## src/rtl/cpu_muldiv_pkg.sv

```systemverilog
// Shared opcode encodings, FSM state type and opcode-decode helpers for the
// MUL/DIV scheduler.
package cpu_muldiv_pkg;

  localparam int MD_OP_WIDTH = 3;

  localparam logic [2:0] MD_OP_MULW   = 3'd0;
  localparam logic [2:0] MD_OP_MULHW  = 3'd1;
  localparam logic [2:0] MD_OP_MULHWU = 3'd2;
  localparam logic [2:0] MD_OP_DIVW   = 3'd4;
  localparam logic [2:0] MD_OP_DIVUW  = 3'd5;
  localparam logic [2:0] MD_OP_MODW   = 3'd6;
  localparam logic [2:0] MD_OP_MODUW  = 3'd7;

  typedef enum logic [1:0] {
    ST_IDLE  = 2'd0,
    ST_ISSUE = 2'd1,
    ST_WAIT  = 2'd2,
    ST_RESP  = 2'd3
  } md_state_e;

  function automatic logic is_div(input logic [2:0] op);
    return op[2];
  endfunction

  function automatic logic is_mod(input logic [2:0] op);
    return op[2] & op[1];
  endfunction

  function automatic logic is_mul_high(input logic [2:0] op);
    return (op == MD_OP_MULHW) || (op == MD_OP_MULHWU);
  endfunction

  // Any opcode that is not a known unsigned form decodes as signed, so the
  // unused encoding 3 behaves exactly like MULW.
  function automatic logic op_signed(input logic [2:0] op);
    if (op[2]) begin
      return ~op[0];
    end
    return op != MD_OP_MULHWU;
  endfunction

endpackage

```

## src/rtl/muldiv_rr_arb.sv

```systemverilog
// Two-way arbiter for the shared MUL/DIV units; round-robin on ties unless
// FIXED_PRIO pins the tie to pipe 0.
module muldiv_rr_arb #(
  parameter int FIXED_PRIO = 0
) (
  input  logic       clk,
  input  logic       rst,
  input  logic [1:0] req_i,
  input  logic       accept_i,
  output logic       gnt_valid_o,
  output logic       gnt_idx_o
);

  logic last_q;
  logic last_d;

  always_comb begin
    gnt_valid_o = |req_i;
    gnt_idx_o   = 1'b0;
    unique case (req_i)
      2'b01:   gnt_idx_o = 1'b0;
      2'b10:   gnt_idx_o = 1'b1;
      2'b11:   gnt_idx_o = (FIXED_PRIO != 0) ? 1'b0 : ~last_q;
      default: gnt_idx_o = 1'b0;
    endcase
  end

  assign last_d = accept_i ? gnt_idx_o : last_q;

  // last_q resets to pipe 1 so that pipe 0 wins the first tie.
  always_ff @(posedge clk) begin
    if (!rst) begin
      last_q <= 1'b1;
    end else begin
      last_q <= last_d;
    end
  end

endmodule

```

## src/rtl/muldiv_sched.sv

```systemverilog
// Shares one multiplier and one divider between the two EX issue pipes:
// arbitrates requests, sequences the unit handshake and returns results.
module muldiv_sched
  import cpu_muldiv_pkg::*;
#(
  parameter int FIXED_PRIO = 0,
  parameter int MD_OP_W    = MD_OP_WIDTH
) (
  input  logic                    clk,
  input  logic                    rst,
  input  logic [1:0]              req_valid_i,
  input  logic [1:0][MD_OP_W-1:0] req_op_i,
  input  logic [1:0][31:0]        req_src1_i,
  input  logic [1:0][31:0]        req_src2_i,
  input  logic [1:0]              flush_i,
  output logic [1:0]              done_o,
  output logic [31:0]             result_o,
  output logic                    busy_o,
  output logic                    owner_o,
  output logic                    mul_start_o,
  output logic                    mul_signed_o,
  output logic [31:0]             mul_data1_o,
  output logic [31:0]             mul_data2_o,
  input  logic                    mul_done_i,
  input  logic [63:0]             mul_result_i,
  output logic                    div_start_o,
  output logic                    div_signed_o,
  output logic [31:0]             div_dividend_o,
  output logic [31:0]             div_divisor_o,
  input  logic                    div_done_i,
  input  logic [31:0]             div_quotient_i,
  input  logic [31:0]             div_remainder_i
);

  md_state_e          state_q, state_d;
  logic               owner_q, owner_d;
  logic               killed_q, killed_d;
  logic [MD_OP_W-1:0] op_q, op_d;
  logic [31:0]        src1_q, src1_d;
  logic [31:0]        src2_q, src2_d;
  logic [31:0]        result_q, result_d;

  logic [1:0]         eligible;
  logic               gnt_valid;
  logic               gnt_idx;
  logic               grant_accept;
  logic [MD_OP_W-1:0] gnt_op;
  logic [31:0]        gnt_src1;
  logic [31:0]        gnt_src2;
  logic               flush_own;
  logic               kill_now;
  logic               op_is_div;
  logic               unit_done;
  logic [31:0]        unit_result;
  logic               busy;

  assign eligible     = req_valid_i & ~flush_i;
  assign grant_accept = (state_q == ST_IDLE) && gnt_valid;

  muldiv_rr_arb #(
    .FIXED_PRIO (FIXED_PRIO)
  ) u_arb (
    .clk         (clk),
    .rst         (rst),
    .req_i       (eligible),
    .accept_i    (grant_accept),
    .gnt_valid_o (gnt_valid),
    .gnt_idx_o   (gnt_idx)
  );

  assign gnt_op    = req_op_i[gnt_idx];
  assign gnt_src1  = req_src1_i[gnt_idx];
  assign gnt_src2  = req_src2_i[gnt_idx];
  assign flush_own = flush_i[owner_q];
  assign kill_now  = killed_q | flush_own;
  assign op_is_div = is_div(op_q[2:0]);
  // Only the unit that was started can complete this request.
  assign unit_done = op_is_div ? div_done_i : mul_done_i;

  always_comb begin
    unit_result = mul_result_i[31:0];
    if (op_is_div) begin
      unit_result = is_mod(op_q[2:0]) ? div_remainder_i : div_quotient_i;
    end else if (is_mul_high(op_q[2:0])) begin
      unit_result = mul_result_i[63:32];
    end
  end

  always_ff @(posedge clk) begin
    if (!rst) begin
      state_q  <= ST_IDLE;
      owner_q  <= 1'b0;
      killed_q <= 1'b0;
      op_q     <= '0;
      src1_q   <= '0;
      src2_q   <= '0;
      result_q <= '0;
    end else begin
      state_q  <= state_d;
      owner_q  <= owner_d;
      killed_q <= killed_d;
      op_q     <= op_d;
      src1_q   <= src1_d;
      src2_q   <= src2_d;
      result_q <= result_d;
    end
  end

  always_comb begin
    state_d  = state_q;
    owner_d  = owner_q;
    killed_d = killed_q;
    op_d     = op_q;
    src1_d   = src1_q;
    src2_d   = src2_q;
    result_d = result_q;
    unique case (state_q)
      ST_IDLE: begin
        if (gnt_valid) begin
          owner_d  = gnt_idx;
          op_d     = gnt_op;
          src1_d   = gnt_src1;
          src2_d   = gnt_src2;
          killed_d = 1'b0;
          // Divide-by-zero never reaches the divider: answer is known now.
          if (is_div(gnt_op[2:0]) && (gnt_src2 == 32'd0)) begin
            result_d = is_mod(gnt_op[2:0]) ? gnt_src1 : 32'd0;
            state_d  = ST_RESP;
          end else begin
            state_d  = ST_ISSUE;
          end
        end
      end
      ST_ISSUE: begin
        killed_d = kill_now;
        state_d  = ST_WAIT;
      end
      ST_WAIT: begin
        if (unit_done) begin
          result_d = unit_result;
          killed_d = 1'b0;
          state_d  = kill_now ? ST_IDLE : ST_RESP;
        end else begin
          killed_d = kill_now;
        end
      end
      ST_RESP: begin
        state_d = ST_IDLE;
      end
      default: begin
        state_d = ST_IDLE;
      end
    endcase
  end

  assign busy = (state_q != ST_IDLE);

  always_comb begin
    busy_o         = busy;
    owner_o        = owner_q;
    mul_start_o    = (state_q == ST_ISSUE) && !op_is_div;
    div_start_o    = (state_q == ST_ISSUE) && op_is_div;
    mul_signed_o   = busy && !op_is_div && op_signed(op_q[2:0]);
    div_signed_o   = busy && op_is_div && op_signed(op_q[2:0]);
    mul_data1_o    = src1_q;
    mul_data2_o    = src2_q;
    div_dividend_o = src1_q;
    div_divisor_o  = src2_q;
    result_o       = result_q;
    done_o         = 2'b00;
    if ((state_q == ST_RESP) && !flush_own) begin
      done_o[owner_q] = 1'b1;
    end
  end

endmodule

```

## config.mk

```make
export PLATFORM = asap7
export DESIGN_NAME = muldiv_sched
export DESIGN_NICKNAME = d
export VERILOG_FILES = /design/src/rtl/cpu_muldiv_pkg.sv /design/src/rtl/muldiv_rr_arb.sv /design/src/rtl/muldiv_sched.sv
export SDC_FILE = /design/constraint.sdc
export NUM_CORES = 1
export LEC_CHECK = 0
export ABC_AREA = 1
export CAP_MARGIN = 20
export CELL_PAD_IN_SITES_DETAIL_PLACEMENT = 0
export CELL_PAD_IN_SITES_GLOBAL_PLACEMENT = 1
export CORE_MARGIN = 1
export CORE_UTILIZATION = 46
export CORNER = WC
export CTS_CLUSTER_DIAMETER = 25
export CTS_CLUSTER_SIZE = 25
export DETAILED_ROUTE_END_ITERATION = 8
export DONT_BUFFER_PORTS = 1
export GPL_ROUTABILITY_DRIVEN = 0
export PLACE_DENSITY_LB_ADDON = 0.25
export RECOVER_POWER = 25
export SYNTH_ARGS = -nofsm -noshare
export SYNTH_HDL_FRONTEND = slang
export SYNTH_HIERARCHICAL = 1
export SYNTH_MINIMUM_KEEP_SIZE = 0
export SYNTH_SLANG_ARGS = --single-unit
export TNS_END_PERCENT = 5
```

## constraint.sdc

```tcl
# times in ps, capacitances in fF
create_clock -name clk -period 700 [get_ports clk]
set_input_delay 35 -clock clk [delete_from_list [all_inputs] [get_ports clk]]
set_output_delay 35 -clock clk [all_outputs]
set_load 3 [all_outputs]
```

## asap7_excerpts/config.mk

```make
# Some lines of asap7/config.mk
# The design's config.mk overrides what is set with ?=.
export DONT_USE_CELLS          = *x1p*_ASAP7* *xp*_ASAP7*
export DONT_USE_CELLS          += SDF* ICG*
export PLACE_DENSITY ?= 0.60
export MIN_ROUTING_LAYER       ?= M2
export MIN_CLK_ROUTING_LAYER   ?= M4
export MAX_ROUTING_LAYER       ?= M7
```

## asap7_excerpts/tech.lef

```lef
# Some lines of asap7/lef/asap7_tech_1x_201209.lef
LAYER M1
  TYPE ROUTING ;
  DIRECTION VERTICAL ;
  PITCH 0.036 ;
  WIDTH 0.018 ;
END M1
LAYER M2
  TYPE ROUTING ;
  DIRECTION HORIZONTAL ;
  WIDTH 0.018 ;
  PITCH 0.045 0.036 ;
END M2
LAYER M3
  TYPE ROUTING ;
  DIRECTION VERTICAL ;
  PITCH 0.036 ;
  WIDTH 0.018 ;
END M3
LAYER M4
  TYPE ROUTING ;
  DIRECTION HORIZONTAL ;
  PITCH 0.048 ;
  WIDTH 0.024 ;
END M4
LAYER M5
  TYPE ROUTING ;
  DIRECTION VERTICAL ;
  PITCH 0.048 ;
  WIDTH 0.024 ;
END M5
LAYER M6
  TYPE ROUTING ;
  DIRECTION HORIZONTAL ;
  PITCH 0.064 ;
  WIDTH 0.032 ;
END M6
LAYER M7
  TYPE ROUTING ;
  DIRECTION VERTICAL ;
  PITCH 0.064 ;
  WIDTH 0.032 ;
  TYPE ROUTING ;
  DIRECTION VERTICAL ;
END M7
# Some lines of asap7/lef/asap7sc7p5t_28_R_1x_220121a.lef
SITE asap7sc7p5t
  CLASS CORE ;
  SIZE 0.054 BY 0.270 ;
END asap7sc7p5t
```

## asap7_excerpts/setRC.tcl

```tcl
# Some lines of asap7/setRC.tcl
# Resistance in kohm and capacitance in fF, per um of wire. Final timing uses extracted values instead.
set_layer_rc -layer M2 -resistance 4.62311E-02 -capacitance 1.84542E-01
set_layer_rc -layer M3 -resistance 3.63251E-02 -capacitance 1.53955E-01
set_layer_rc -layer M4 -resistance 2.03083E-02 -capacitance 1.89434E-01
set_layer_rc -layer M5 -resistance 1.93005E-02 -capacitance 1.71593E-01
set_layer_rc -layer M6 -resistance 1.18619E-02 -capacitance 1.76146E-01
set_layer_rc -layer M7 -resistance 1.25311E-02 -capacitance 1.47030E-01
set_wire_rc -signal -resistance 3.23151E-02 -capacitance 1.73323E-01
set_wire_rc -clock -resistance 5.13971E-02 -capacitance 1.44549E-01
```

## asap7_excerpts/cells.lib

```liberty
/* An excerpt, not the whole library; the values are those that the flow read. It holds, for a
   selection of cell families, the type with the most total area after synthesis of the first run.
   Some cells of the worst setup path after synthesis of the first run are included. Delay tables
   are given for some arcs of that path. All files have the units and conditions of the first. Other
   cells, attributes and tables are omitted. */
/* asap7/lib/NLDM/asap7sc7p5t_AO_RVT_SS_nldm_211120.lib.gz */
library (asap7sc7p5t_AO_RVT_SS_nldm_211120) {
  delay_model : table_lookup;
  capacitive_load_unit (1,ff);
  leakage_power_unit : "1pW";
  time_unit : "1ps";
  voltage_unit : "1V";
  nom_temperature : 100;
  nom_voltage : 0.63;
  operating_conditions (PVT_0P63V_100C) {
    process : 1;
    temperature : 100;
    voltage : 0.63;
  }
  cell (AOI21x1_ASAP7_75t_R) {
    area : 0.11664;
    leakage_power () {
      value : 1808.77;
    }
    pin (Y) {
      direction : output;
      function : "(!A1 * !B) + (!A2 * !B)";
    }
    pin (A1) {
      direction : input;
      capacitance : 1.02945;
      rise_capacitance : 1.02081;
      fall_capacitance : 1.02945;
    }
    pin (A2) {
      direction : input;
      capacitance : 0.885352;
      rise_capacitance : 0.885352;
      fall_capacitance : 0.883103;
    }
    pin (B) {
      direction : input;
      capacitance : 1.06635;
      rise_capacitance : 1.06635;
      fall_capacitance : 1.06424;
    }
  }
}
/* asap7/lib/NLDM/asap7sc7p5t_INVBUF_RVT_SS_nldm_220122.lib.gz */
library (asap7sc7p5t_INVBUF_RVT_SS_nldm_211120) {
  lu_table_template (delay_template_7x7_x1) {
    variable_1 : input_net_transition;
    variable_2 : total_output_net_capacitance;
  }
  cell (BUFx2_ASAP7_75t_R) {
    area : 0.0729;
    leakage_power () {
      value : 1885.9;
    }
    pin (Y) {
      direction : output;
      function : "A";
    }
    pin (A) {
      direction : input;
      capacitance : 0.5065;
      rise_capacitance : 0.5065;
      fall_capacitance : 0.506375;
    }
  }
  cell (BUFx6f_ASAP7_75t_R) {
    area : 0.1458;
    pin (Y) {
      direction : output;
      function : "A";
      timing () {
        related_pin : "A";
        timing_sense : positive_unate;
        timing_type : combinational;
        cell_fall (delay_template_7x7_x1) {
          index_1 ("5, 10, 20, 40, 80, 160, 320");
          index_2 ("2.88, 5.76, 11.52, 23.04, 46.08, 92.16, 184.32");
          values ( \
            "23.4347, 26.8166, 32.4494, 42.4492, 61.4884, 99.0754, 174.014", \
            "25.3251, 28.6431, 34.2268, 44.2316, 63.2571, 100.827, 175.808", \
            "28.8082, 32.1925, 37.8381, 47.8333, 66.8814, 104.484, 179.415", \
            "35.6888, 39.0962, 44.7122, 54.6717, 73.7153, 111.175, 186.126", \
            "45.8207, 49.4843, 55.4354, 65.6246, 84.6795, 122.125, 197.015", \
            "59.1864, 63.2342, 69.599, 80.1976, 99.4632, 136.81, 211.456", \
            "76.2117, 80.7925, 87.8708, 99.0524, 118.571, 156.154, 230.7" \
          );
        }
      }
    }
    pin (A) {
      direction : input;
      capacitance : 1.11924;
      rise_capacitance : 1.11924;
      fall_capacitance : 1.11802;
    }
  }
}
/* asap7/lib/NLDM/asap7sc7p5t_OA_RVT_SS_nldm_211120.lib.gz */
library (asap7sc7p5t_OA_RVT_SS_nldm_211120) {
  cell (OA21x2_ASAP7_75t_R) {
    area : 0.10206;
    leakage_power () {
      value : 2495.68;
    }
    pin (Y) {
      direction : output;
      function : "(A1 * B) + (A2 * B)";
    }
    pin (A1) {
      direction : input;
      capacitance : 0.513005;
      rise_capacitance : 0.508331;
      fall_capacitance : 0.513005;
    }
    pin (A2) {
      direction : input;
      capacitance : 0.542924;
      rise_capacitance : 0.542924;
      fall_capacitance : 0.542145;
    }
    pin (B) {
      direction : input;
      capacitance : 0.531608;
      rise_capacitance : 0.531608;
      fall_capacitance : 0.525547;
    }
  }
}
/* asap7/lib/NLDM/asap7sc7p5t_SEQ_RVT_SS_nldm_220123.lib */
library (asap7sc7p5t_SEQ_RVT_SS_nldm_220123) {
  cell (DFFHQNx1_ASAP7_75t_R) {
    area : 0.2916;
    leakage_power () {
      value : 3148.24;
    }
    pin (QN) {
      direction : output;
      function : "IQN";
    }
    pin (CLK) {
      direction : input;
      capacitance : 0.446638;
      rise_capacitance : 0.446567;
      fall_capacitance : 0.446638;
    }
    pin (D) {
      direction : input;
      capacitance : 0.524726;
      rise_capacitance : 0.524726;
      fall_capacitance : 0.518657;
    }
    ff (IQN,IQNN) {
      clocked_on : "CLK";
      next_state : "!D";
    }
  }
}
/* asap7/lib/NLDM/asap7sc7p5t_SIMPLE_RVT_SS_nldm_211120.lib.gz */
library (asap7sc7p5t_SIMPLE_RVT_SS_nldm_211120) {
  lu_table_template (delay_template_7x7_x1) {
    variable_1 : input_net_transition;
    variable_2 : total_output_net_capacitance;
  }
  cell (AND2x2_ASAP7_75t_R) {
    area : 0.08748;
    pin (Y) {
      direction : output;
      function : "(A * B)";
      timing () {
        related_pin : "B";
        timing_sense : positive_unate;
        timing_type : combinational;
        cell_rise (delay_template_7x7_x1) {
          index_1 ("5, 10, 20, 40, 80, 160, 320");
          index_2 ("1.44, 2.88, 5.76, 11.52, 23.04, 46.08, 92.16");
          values ( \
            "27.9971, 33.6814, 43.6938, 62.556, 99.6417, 173.513, 321.044", \
            "29.6422, 35.3243, 45.3045, 64.2141, 101.282, 175.126, 322.664", \
            "32.8624, 38.5289, 48.544, 67.4141, 104.511, 178.392, 325.949", \
            "39.1545, 44.7979, 54.791, 73.6516, 110.788, 184.788, 332.309", \
            "48.3686, 54.1786, 64.3634, 83.3068, 120.4, 194.307, 341.884", \
            "61.0362, 67.081, 77.093, 96.362, 133.583, 207.427, 354.98", \
            "77.367, 84.0879, 94.6544, 113.627, 150.68, 225.064, 372.528" \
          );
        }
      }
    }
    pin (A) {
      direction : input;
      capacitance : 0.447496;
      rise_capacitance : 0.447496;
      fall_capacitance : 0.437154;
    }
    pin (B) {
      direction : input;
      capacitance : 0.490388;
      rise_capacitance : 0.489888;
      fall_capacitance : 0.490388;
    }
  }
}
```

=== After elaboration in Yosys (flattened, before gate mapping) ===
Cells that the tools add are included.

* Bits in read-only memories: 0
* Word-level logic and storage cells: 84
* RAM bits: 0
* Memories: 0
* Bits in latches: 0
* Flip-flop bits (word level): 104
* Output and inout port bits: 168

* Divide/modulo/power cells: 0
* Equality and inequality tests: 11
* Shift operators: 0
* Bitwise logic cells: 7
* Reductions and logical operators: 23
* $mul: 0
* Magnitude comparators: 3
* $add $sub $neg: 0
* Mux-type cells: 32

{| class="wikitable"
|+ Operators with widths
! cell !! count
|-
| 2-to-1 mux 32 bit || 11
|-
| one-hot mux 32 bit (2 select lines) || 1
|-
| zero test 32 bit || 1
|-
| logical AND 1 bit || 10
|-
| 2-to-1 mux 2 bit || 5
|-
| 2-to-1 mux 1 bit || 9
|-
| equality test 2 bit, second input constant || 4
|-
| one-hot mux 2 bit (4 select lines) || 1
|-
| 2-to-1 mux 3 bit || 2
|-
| AND reduction 2 bit || 3
|-
| less-than comparator 1 x 2 -> 1 bit, second input constant || 2
|-
| != test 2 bit, second input constant || 2
|-
| AND reduction 4 bit || 1
|-
| nonzero test 2 bit || 2
|-
| equality test 3 x 1 -> 1 bit, second input constant || 1
|-
| equality test 3 x 2 -> 1 bit, second input constant || 1
|-
| != test 3 x 2 -> 1 bit, second input constant || 1
|-
| one-hot mux 1 bit (3 select lines) || 1
|-
| nonzero test 3 bit || 1
|-
| bitwise AND 1 bit || 2
|-
| bitwise AND 2 bit || 1
|-
| equality test 2 x 1 -> 1 bit, second input constant || 1
|-
| zero test 1 bit || 2
|-
| zero test 2 bit || 1
|-
| other kinds (9) || 10
|}

=== Longest topological paths before layout ===
Gate-level depths: netlist of the first run.

* Depth in word-level cells: 11
* Mapped depth: 18
* Depth with buffers taken out: 16

=== Hierarchy ===
Netlist of the first run, hierarchy kept.

{| class="wikitable"
|+ Modules (own cells, without submodules)
! module !! instances !! cells each !! area each (um^2) !! sequential area each (um^2)
|-
| muldiv_sched || 1 || 1159 || 123.886 || 30.035
|-
| muldiv_rr_arb || 1 || 10 || 1.021 || 0.292
|}

=== Least setup slack after synthesis of the first run ===
Ideal clock, no wire load.

* Path type: input to register
* Start: input port flush_i[0]
* End: register result_q[31] (netlist: result_o[31])
* Path buffers: 3
* Data required time: 670.1 ps
* Arrival time: 483.9 ps
* Setup slack: 186.2 ps
* Stages: 17
* Cell sequence: INVx1 AND2x2 INVx2 OAI21x1 INVx1 BUFx12f BUFx6f OAI21x1 NOR2x1 NAND2x1 NOR2x1 NAND2x2 INVx1 AOI21x1 BUFx6f OAI21x1 AOI21x1

* Cells in the longest elaborated chain, start to end: 11
* Elaborated cells on any way between the ends: 22
* Classes of those cells: eq/ne (4); mux (11); bitwise (3); reduce/logical (4)

{| class="wikitable"
|+ Ends and longest elaborated chain
! item !! RTL line !! RTL
|-
| from (decl) || muldiv_sched.sv:15 || <nowiki>input logic [1:0] flush_i,</nowiki>
|-
| NOT 2 bit (*) || muldiv_sched.sv:57 || <nowiki>assign eligible = req_valid_i & ~flush_i;</nowiki>
|-
| bitwise AND 2 bit (*) || muldiv_sched.sv:57 ||
|-
| net eligible[0] || muldiv_sched.sv:43 || <nowiki>logic [1:0] eligible;</nowiki>
|-
| equality test 2 bit || muldiv_rr_arb.sv:20 || <nowiki>unique case (req_i)</nowiki>
|-
| one-hot mux 1 bit (2 select lines) (*) || muldiv_rr_arb.sv:20 ||
|-
| net gnt_idx || muldiv_sched.sv:45 || <nowiki>logic gnt_idx;</nowiki>
|-
| parallel branches: the longest is 7 deep, another holds 2-to-1 mux 32 bit || n/a ||
|-
| to (signal assigned) || muldiv_sched.sv:105 || <nowiki>result_q <= result_d;</nowiki>
|-
| to (decl) || muldiv_sched.sv:41 || <nowiki>logic [31:0] result_q, result_d;</nowiki>
|}

Mark *: on every way through the listed nets, which the timed path passes. The select of a mux whose other input is x is not followed.
A chain may end at the register's enable or synchronous reset.

=== Worst setup path in the final report of the first run ===
* Start: register u_arb.last_q
* End: register result_q[7] (netlist: result_o[7])

* Cells in the longest elaborated chain, start to end: 9
* Elaborated cells on any way between the ends: 17
* Classes of those cells: eq/ne (1); mux (11); bitwise (2); reduce/logical (3)

{| class="wikitable"
|+ Ends and longest elaborated chain
! item !! RTL line !! RTL
|-
| from (decl) || muldiv_rr_arb.sv:14 || <nowiki>logic last_q;</nowiki>
|-
| from (signal assigned) || muldiv_rr_arb.sv:35 || <nowiki>last_q <= last_d;</nowiki>
|-
| NOT 1 bit (*) || muldiv_rr_arb.sv:23 || <nowiki>2'b11: gnt_idx_o = (FIXED_PRIO != 0) ? 1'b0 : ~last_q;</nowiki>
|-
| one-hot mux 1 bit (2 select lines) (*) || muldiv_rr_arb.sv:20 ||
|-
| net gnt_idx || muldiv_sched.sv:45 ||
|-
| parallel branches: the longest is 7 deep, another holds 2-to-1 mux 32 bit || n/a ||
|}

Marked as above.

=== Use of the excerpt's cells after synthesis of the first run ===
{| class="wikitable"
|+ Instances and area
! cell !! count !! area (um^2)
|-
| DFFHQNx1 || 104 || 30.326
|-
| OA21x2 || 218 || 22.249
|-
| BUFx2 || 127 || 9.258
|-
| AOI21x1 || 78 || 9.098
|-
| AND2x2 || 41 || 3.587
|-
| BUFx6f || 9 || 1.312
|-
| other types (24) || 592 || 49.076
|-
| all cells || 1169 || 124.907
|}

=== Worst setup path after synthesis of the first run, arc by arc ===
Ideal clock, no wire load.

* Path type: input to register
* Input arrival: 35.0 ps

{| class="wikitable"
|+ Arc by arc
! cell !! timing arc !! edge in and out !! slew at the input (ps) !! load (fF) !! cell delay (ps) !! arrival at the output (ps)
|-
| INVx1 || A to Y || fall to rise || 0.0 || 1.53 || 13.4 || 48.4
|-
| AND2x2 || B to Y || rise to rise || 25.2 || 1.57 || 35.0 || 83.4
|-
| INVx2 || A to Y || rise to fall || 19.6 || 0.87 || 10.9 || 94.3
|-
| OAI21x1 || A2 to Y || fall to rise || 9.6 || 1.45 || 21.0 || 115.3
|-
| INVx1 || A to Y || rise to fall || 40.2 || 2.17 || 27.9 || 143.2
|-
| BUFx12f || A to Y || fall to fall || 30.5 || 13.53 || 37.2 || 180.4
|-
| BUFx6f || A to Y || fall to fall || 20.0 || 9.60 || 36.0 || 216.3
|-
| OAI21x1 || A1 to Y || fall to rise || 23.3 || 1.46 || 25.3 || 241.7
|-
| NOR2x1 || A to Y || rise to fall || 34.4 || 0.89 || 23.0 || 264.7
|-
| NAND2x1 || A to Y || fall to rise || 22.0 || 0.91 || 22.3 || 287.0
|-
| NOR2x1 || A to Y || rise to fall || 25.4 || 1.73 || 24.5 || 311.5
|-
| NAND2x2 || A to Y || fall to rise || 27.3 || 1.61 || 23.2 || 334.7
|-
| INVx1 || A to Y || rise to fall || 25.2 || 1.03 || 16.4 || 351.1
|-
| AOI21x1 || A1 to Y || fall to rise || 16.8 || 5.11 || 45.7 || 396.8
|-
| BUFx6f || A to Y || rise to rise || 87.0 || 8.74 || 50.6 || 447.5
|-
| OAI21x1 || A2 to Y || rise to fall || 29.1 || 1.03 || 18.3 || 465.7
|-
| AOI21x1 || A1 to Y || fall to rise || 29.6 || 0.52 || 18.2 || 483.9
|}

* Arrival time: 483.9 ps
* Data required time: 670.1 ps
* Setup slack: 186.2 ps

==> impl_metrics.yaml, run 1 <==
status:
  status: "complete, no violations"
grt:
  grt_pass1_wl_um: 5010
  grt_start_max_net_pins: 70
  grtUsageTotal_pct: 11.7
  grt_overflow: 0
  grt_pass1_vias: 8922
clock_network:
  numCtsBuffers: 9
  clk_latency_ps: 101
  cts_setup_buffers: 0
  clkTransAtPathRegs_ps: 54
  tritoncts: "built"
  root_buffer: "BUFx4"
  cts_max_level: 3
  ctsHoldBuffers: 102
  clk_path_buf_depth: 2
  cts_sinks: 104
final_layout:
  instances_no_fill: 1275
  area_growth_pct: 2.01
  final_common_cell: "OA21x2"
  drive_gt1_share_pct: 36.5
  nets: 1420
  num_antenna_cells: 0
  nFillCells: 1438
  layout_common_cells: "OA21x2 (218), INVx1 (203), BUFx2 (111)"
drt:
  drt_wl_total_um: 3430
  drt-initial-drc-count: 109
  num_vias: 9624
  drc: 0
  avgViaCountPerCell: 7.55
  antenna_left: 0
  wl_per_cell_um: 2.69
  drt_first_pass_iters: 4
placed_design:
  place_inst: 1157
  io_buffers: 0
  dpl.hpwl_um: 2500
timing:
  hold_viol: 0
  fin_skew_ps: 8.08
  finalCriticalPeriod_ps: 642
  drv_slew: 0
  setup_viol_count_final: 0
  fin_crit_sh_pct: 91.7
  clock.fmax_ghz: 1.56
  fin_tns_setup_ps: 0
  slew_headroom_pct: 16.6
  tightest_slew_ps: 267
  rsz0062_at_grt: "no"
run:
  maxCapViolations: 0
worst_setup_path:
  rrSetupSlack_ps: 58
  worstPathArrival_ps: 739
  path_class: "reg2reg"
  worstSetupEndpointType: "register"
  cp-start-kind: "register"
  cp-startpoint: "u_arb/last_q"
  rr_worst_depth: 13
  rr_endpoint: "result_o[7]"
  required_ps: 798
  r2r-start: "u_arb/last_q"
  cp_max_fo: 33
  crit_end: "result_o[7]"
logic_synthesis:
  yosysWarnings: 33
  synthesis.area_um2: 125
  avgSynthCellArea_um2: 0.107
  synth_nets: 1439
  ys_ff_latch: 104
  seq_area_frac_synth_pct: 24.3
  synth_cells: 1169
  synth_cell_type_count: 30
die:
  initial_utilization_pct: 47.0
  io_pins: 438
  rows: 60
  dieArea_um2: 341
  die_h_um: 18.5
  coreArea_um2: 266
  die_w_um: 18.5
pwr:
  p_leak_nw: 1470
  p_per_area_nw_per_um2: 4320
  ir_drop_mv: 1.69
min_path:
  min_path_type: "in2reg"
routing by layer:
layer	GRT usage (%)	wire length [µm]
M7	0	0
M6	0	0
M5	4.89	253
M4	5.83	451
M3	20.5	1400
M2	26.8	1320
through the flow:
stage | cell area [µm²] | setup WS (ps) | hold slack (ps) | power (mW) | utilization (%)
2_1_floorplan | 125 | 186 | 48.7 | 0.462 | -
3_3_place_gp | 118 | 91.6 | 46.4 | 0.463 | 44.2
3_5_place_dp | 118 | 81.7 | 48.7 | 0.463 | 44.2
4_1_cts | 127 | 78.4 | 1.14 | 0.554 | 47.9
5_1_grt | 127 | 35.9 | 0.128 | 0.571 | 47.9
6_report | 127 | 58.1 | 3.47 | 0.551 | 47.9
power breakdown:
group	switching, mW	internal [mW]
Sequential	0.00881	0.170
Combinational	0.185	0.102
Clock	0.0547	0.0287
Yosys cell counts:
| library cell | number | area (µm²) |
|---|---|---|
| OA21x2 | 218 | 22.2 |
| INVx1 | 208 | 9.10 |
| BUFx2 | 127 | 9.26 |
| DFFHQNx1 | 104 | 30.3 |
| AOI21x1 | 78 | 9.10 |
| AO21x1 | 75 | 6.56 |
| NAND2x1 | 71 | 6.21 |
| OAI21x1 | 63 | 7.35 |
| NOR2x1 | 61 | 5.34 |
| AND2x2 | 41 | 3.59 |
| NAND3x1 | 38 | 6.09 |
| AND4x1 | 29 | 2.96 |
| BUFx6f | 9 | 1.31 |
| BUFx3 | 8 | 0.700 |
| AND3x1 | 6 | 0.525 |
| INVx2 | 5 | 0.292 |
| BUFx12f | 4 | 1.05 |
| BUFx4f | 4 | 0.467 |
| OAI22x1 | 4 | 0.583 |
| OR3x1 | 3 | 0.262 |
| INVx3 | 2 | 0.146 |
| NOR2x2 | 2 | 0.292 |
| NOR3x1 | 2 | 0.321 |
| BUFx5 | 1 | 0.117 |
| INVx4 | 1 | 0.0875 |
| NAND2x2 | 1 | 0.146 |
| OA211x2 | 1 | 0.117 |
| OR2x2 | 1 | 0.0875 |
| OR2x4 | 1 | 0.117 |
| XNOR2x2 | 1 | 0.160 |
state kept, by name, indices dropped and copies added (netlist names):
signal	flops
owner_o	1
u_arb/last_q	1
div_divisor_o	32
state_q	2
div_dividend_o	32
killed_q	1
result_o	32
op_q	3
worst min-delay path by stage:
stage / startpoint / slack, ps / cells past startpoint / endpoint
2_1_floorplan: rst / 49 / 3 / u_arb/last_q
3_3_place_gp: rst / 46 / 1 / state_q[0]
3_5_place_dp: rst / 49 / 1 / state_q[0]
4_1_cts: req_src2_i[10] / 1 / 4 / div_divisor_o[10]
5_1_grt: req_src2_i[13] / 0.1 / 4 / div_divisor_o[13]
6_report: req_src2_i[9] / 3 / 4 / div_divisor_o[9]
worst max-delay path, stage by stage, from the launching register on:
cell and delay, ps:
DFFHQNx1 99, OAI21x1 41, INVx4 46, INVx4 81
NOR2x1 51, NOR2x1 30, NOR2x1 26, NAND2x1 23
NOR2x1 22, NAND3x1 22, OAI21x1 20, BUFx6f 50
NAND3x1 50, AOI21x1 23
layout make-up:
type                       instances  area, µm²  share of cell area (%)
multi-input combinational        696       72.1                    56.6
sequential                       104       30.4                    23.8
inverter                         216       9.75                    7.66
timing repair buffer             123       9.52                    7.47
tap                              120       3.50                    2.75
clock buffer                      10       1.12                   0.881
clock inverter                     6       1.09                   0.858
kinds of logic after synthesis:
kind of cell | Yosys count | share of synthesized area (%)
buffers and inverters | 369 | 18.0
AND/OR/NAND/NOR | 256 | 20.8
XOR/XNOR | 1 | 0.128
AO/OA/AOI/OAI | 439 | 36.8
flip-flops | 104 | 24.3
Note: power is estimated with default switching activity, not from simulation.
==> run 2: changes to the inputs <==
--- a/config.mk
+++ b/config.mk
@@ -5,7 +5,6 @@
 export SDC_FILE = /design/constraint.sdc
 export NUM_CORES = 1
 export LEC_CHECK = 0
-export ABC_AREA = 1
 export CAP_MARGIN = 20
 export CELL_PAD_IN_SITES_DETAIL_PLACEMENT = 0
 export CELL_PAD_IN_SITES_GLOBAL_PLACEMENT = 1
==> impl_metrics.yaml, run 2 <==
logic_synthesis:
  async_flop_share_pct: 0
  synth_cells: 1052
  synth_top_area_share_pct: 26.7
  synth_nets: 1322
  synth_cell_type_count: 31
  avgSynthCellArea_um2: 0.108
  synthMostInstantiatedCell: "BUFx2"
  synthTopCellsByArea: "DFFHQNx1 (27%), OA211x2 (17%), BUFx2 (13%), NAND2x1 (7.7%), INVx1 (6.8%)"
  seq_area_frac_synth_pct: 26.7
  synth_common_cells: "BUFx2 (200), INVx1 (176), OA211x2 (166)"
  synth_top_area_cell: "DFFHQNx1"
  ys_ff_latch: 104
  synthesis.area_um2: 114
  synth_flop_cell: "DFFHQNx1"
  yosysWarnings: 33
final_layout:
  finish.instance_area_um2: 114
  num_antenna_cells: 0
  layout_common_cells: "INVx1 (174), OA211x2 (166), BUFx2 (117)"
  nets: 1248
  drive_gt1_share_pct: 44.0
  area_growth_pct: -0.128
  post-route-util_pct: 47.1
  final_common_cell: "INVx1"
worst_setup_path:
  required_ps: 786
  cp-start-kind: "register"
  worstSetupEndpointType: "register"
  path_class: "reg2reg"
  cp_max_fo: 44
  worstPathArrival_ps: 688
drt:
  wl_per_cell_um: 2.88
  avgViaCountPerCell: 7.93
  num_vias: 8697
  drt_wl_total_um: 3160
  drt-initial-drc-count: 204
  antenna_left: 0
  drc: 0
  drt_first_pass_iters: 4
timing:
  slew_headroom_pct: 19.5
  fin_ws_ps: 97.9
  rsz0062_at_grt: "no"
  setup_viol_count_final: 0
  fin_crit_sh_pct: 86.0
  tightest_slew_ps: 258
  drv_slew: 0
  fin_tns_setup_ps: 0
  finalCriticalPeriod_ps: 602
  fin_skew_ps: 6.71
  clock.fmax_ghz: 1.66
  hold_ws_ps: 7.03
  hold_viol: 0
clock_network:
  cts_sinks: 104
  numCtsBuffers: 9
  cts_max_level: 3
  root_buffer: "BUFx4"
  clk_path_buf_depth: 2
  ctsHoldBuffers: 89
  tritoncts: "built"
  cts_setup_buffers: 0
  clk_latency_ps: 99
  clkTransAtPathRegs_ps: 52
run:
  maxCapViolations: 0
die:
  die_w_um: 17.7
  io_pins: 438
  die_h_um: 17.7
  rows: 57
  initial_utilization_pct: 47.2
  coreArea_um2: 241
  dieArea_um2: 314
placed_design:
  dpl.hpwl_um: 2310
  dpl-instance-area_um2: 103
  io_buffers: 0
  dp_slack_ps: 126
grt:
  grtUsageTotal_pct: 11.6
  grt_overflow: 0
  top_usage_layer: "M2"
  grt_use_m4_pct: 6.12
  grt_pass1_vias: 7891
  grt_start_max_net_pins: 74
  grt_pass1_wl_um: 4570
  grt.m3_usage_pct: 20.2
  grtUsagem2_pct: 25.4
pwr:
  ir_drop_mv: 1.40
  p_leak_nw: 1260
  p_per_area_nw_per_um2: 4100
min_path:
  min_path_type: "in2reg"
status:
  status: "complete, no violations"
==> run 2: path summary, 6_finish.rpt <==
path | slack (ps) | cells after the start | to | start
worst max-delay path | 98 | 10 | state_q[1] | u_arb/last_q
worst min-delay path | 7 | 4 | result_o[11] | req_src1_i[43]
worst max register to register | 98 | 10 | state_q[1] | u_arb/last_q
worst min register to register | 89 | 1 | result_o[6] | result_o[6]
==> run 2: per-layer routing <==
metal | share of wire (%) | wire length [µm]
M7 | 0 | 0
M6 | 0 | 0
M5 | 8.1 | 255
M4 | 13 | 413
M3 | 41 | 1300
M2 | 38 | 1190
==> run 2: metrics by stage <==
step	cells	total power [mW]
after detailed placement	970	0.383
final	1097	0.466
after global routing	1097	0.483
after global placement	970	0.382
after floorplan	1052	0.392
after CTS	1075	0.466
==> run 2: cell families after synthesis <==
| kind of cell | share of synthesized area [%] |
|---|---|
| AOI/OAI and AO/OA | 30.6 |
| xor gates and xnor gates | 0.141 |
| buffers and inverters | 20.9 |
| DFF | 26.7 |
| and+or+nand+nor | 21.7 |
==> run 2: final cells by class <==
type / count / area [µm²]
Fill cell: 1303 / 127
Multi-Input combinational cell: 557 / 59.6
Sequential cell: 104 / 30.4
Timing Repair Buffer: 128 / 9.99
Inverter: 178 / 7.90
Tap cell: 114 / 3.32
Clock inverter: 7 / 1.41
Clock buffer: 9 / 0.919
==> run 2: critical path, stage by stage, from the launching register on <==
cell	delay, ps
DFFHQNx1	95
OA21x2	61
BUFx5	71
AND2x2	49
AO21x1	41
NOR3x1	23
AND5x1	67
OR2x2	36
BUFx6f	50
AO32x1	51
BUFx2	28
==> run 2: where the power goes <==
part / switching (mW) / internal, mW
registers: 0.00910 / 0.169
logic: 0.121 / 0.0873
clock network: 0.0535 / 0.0245
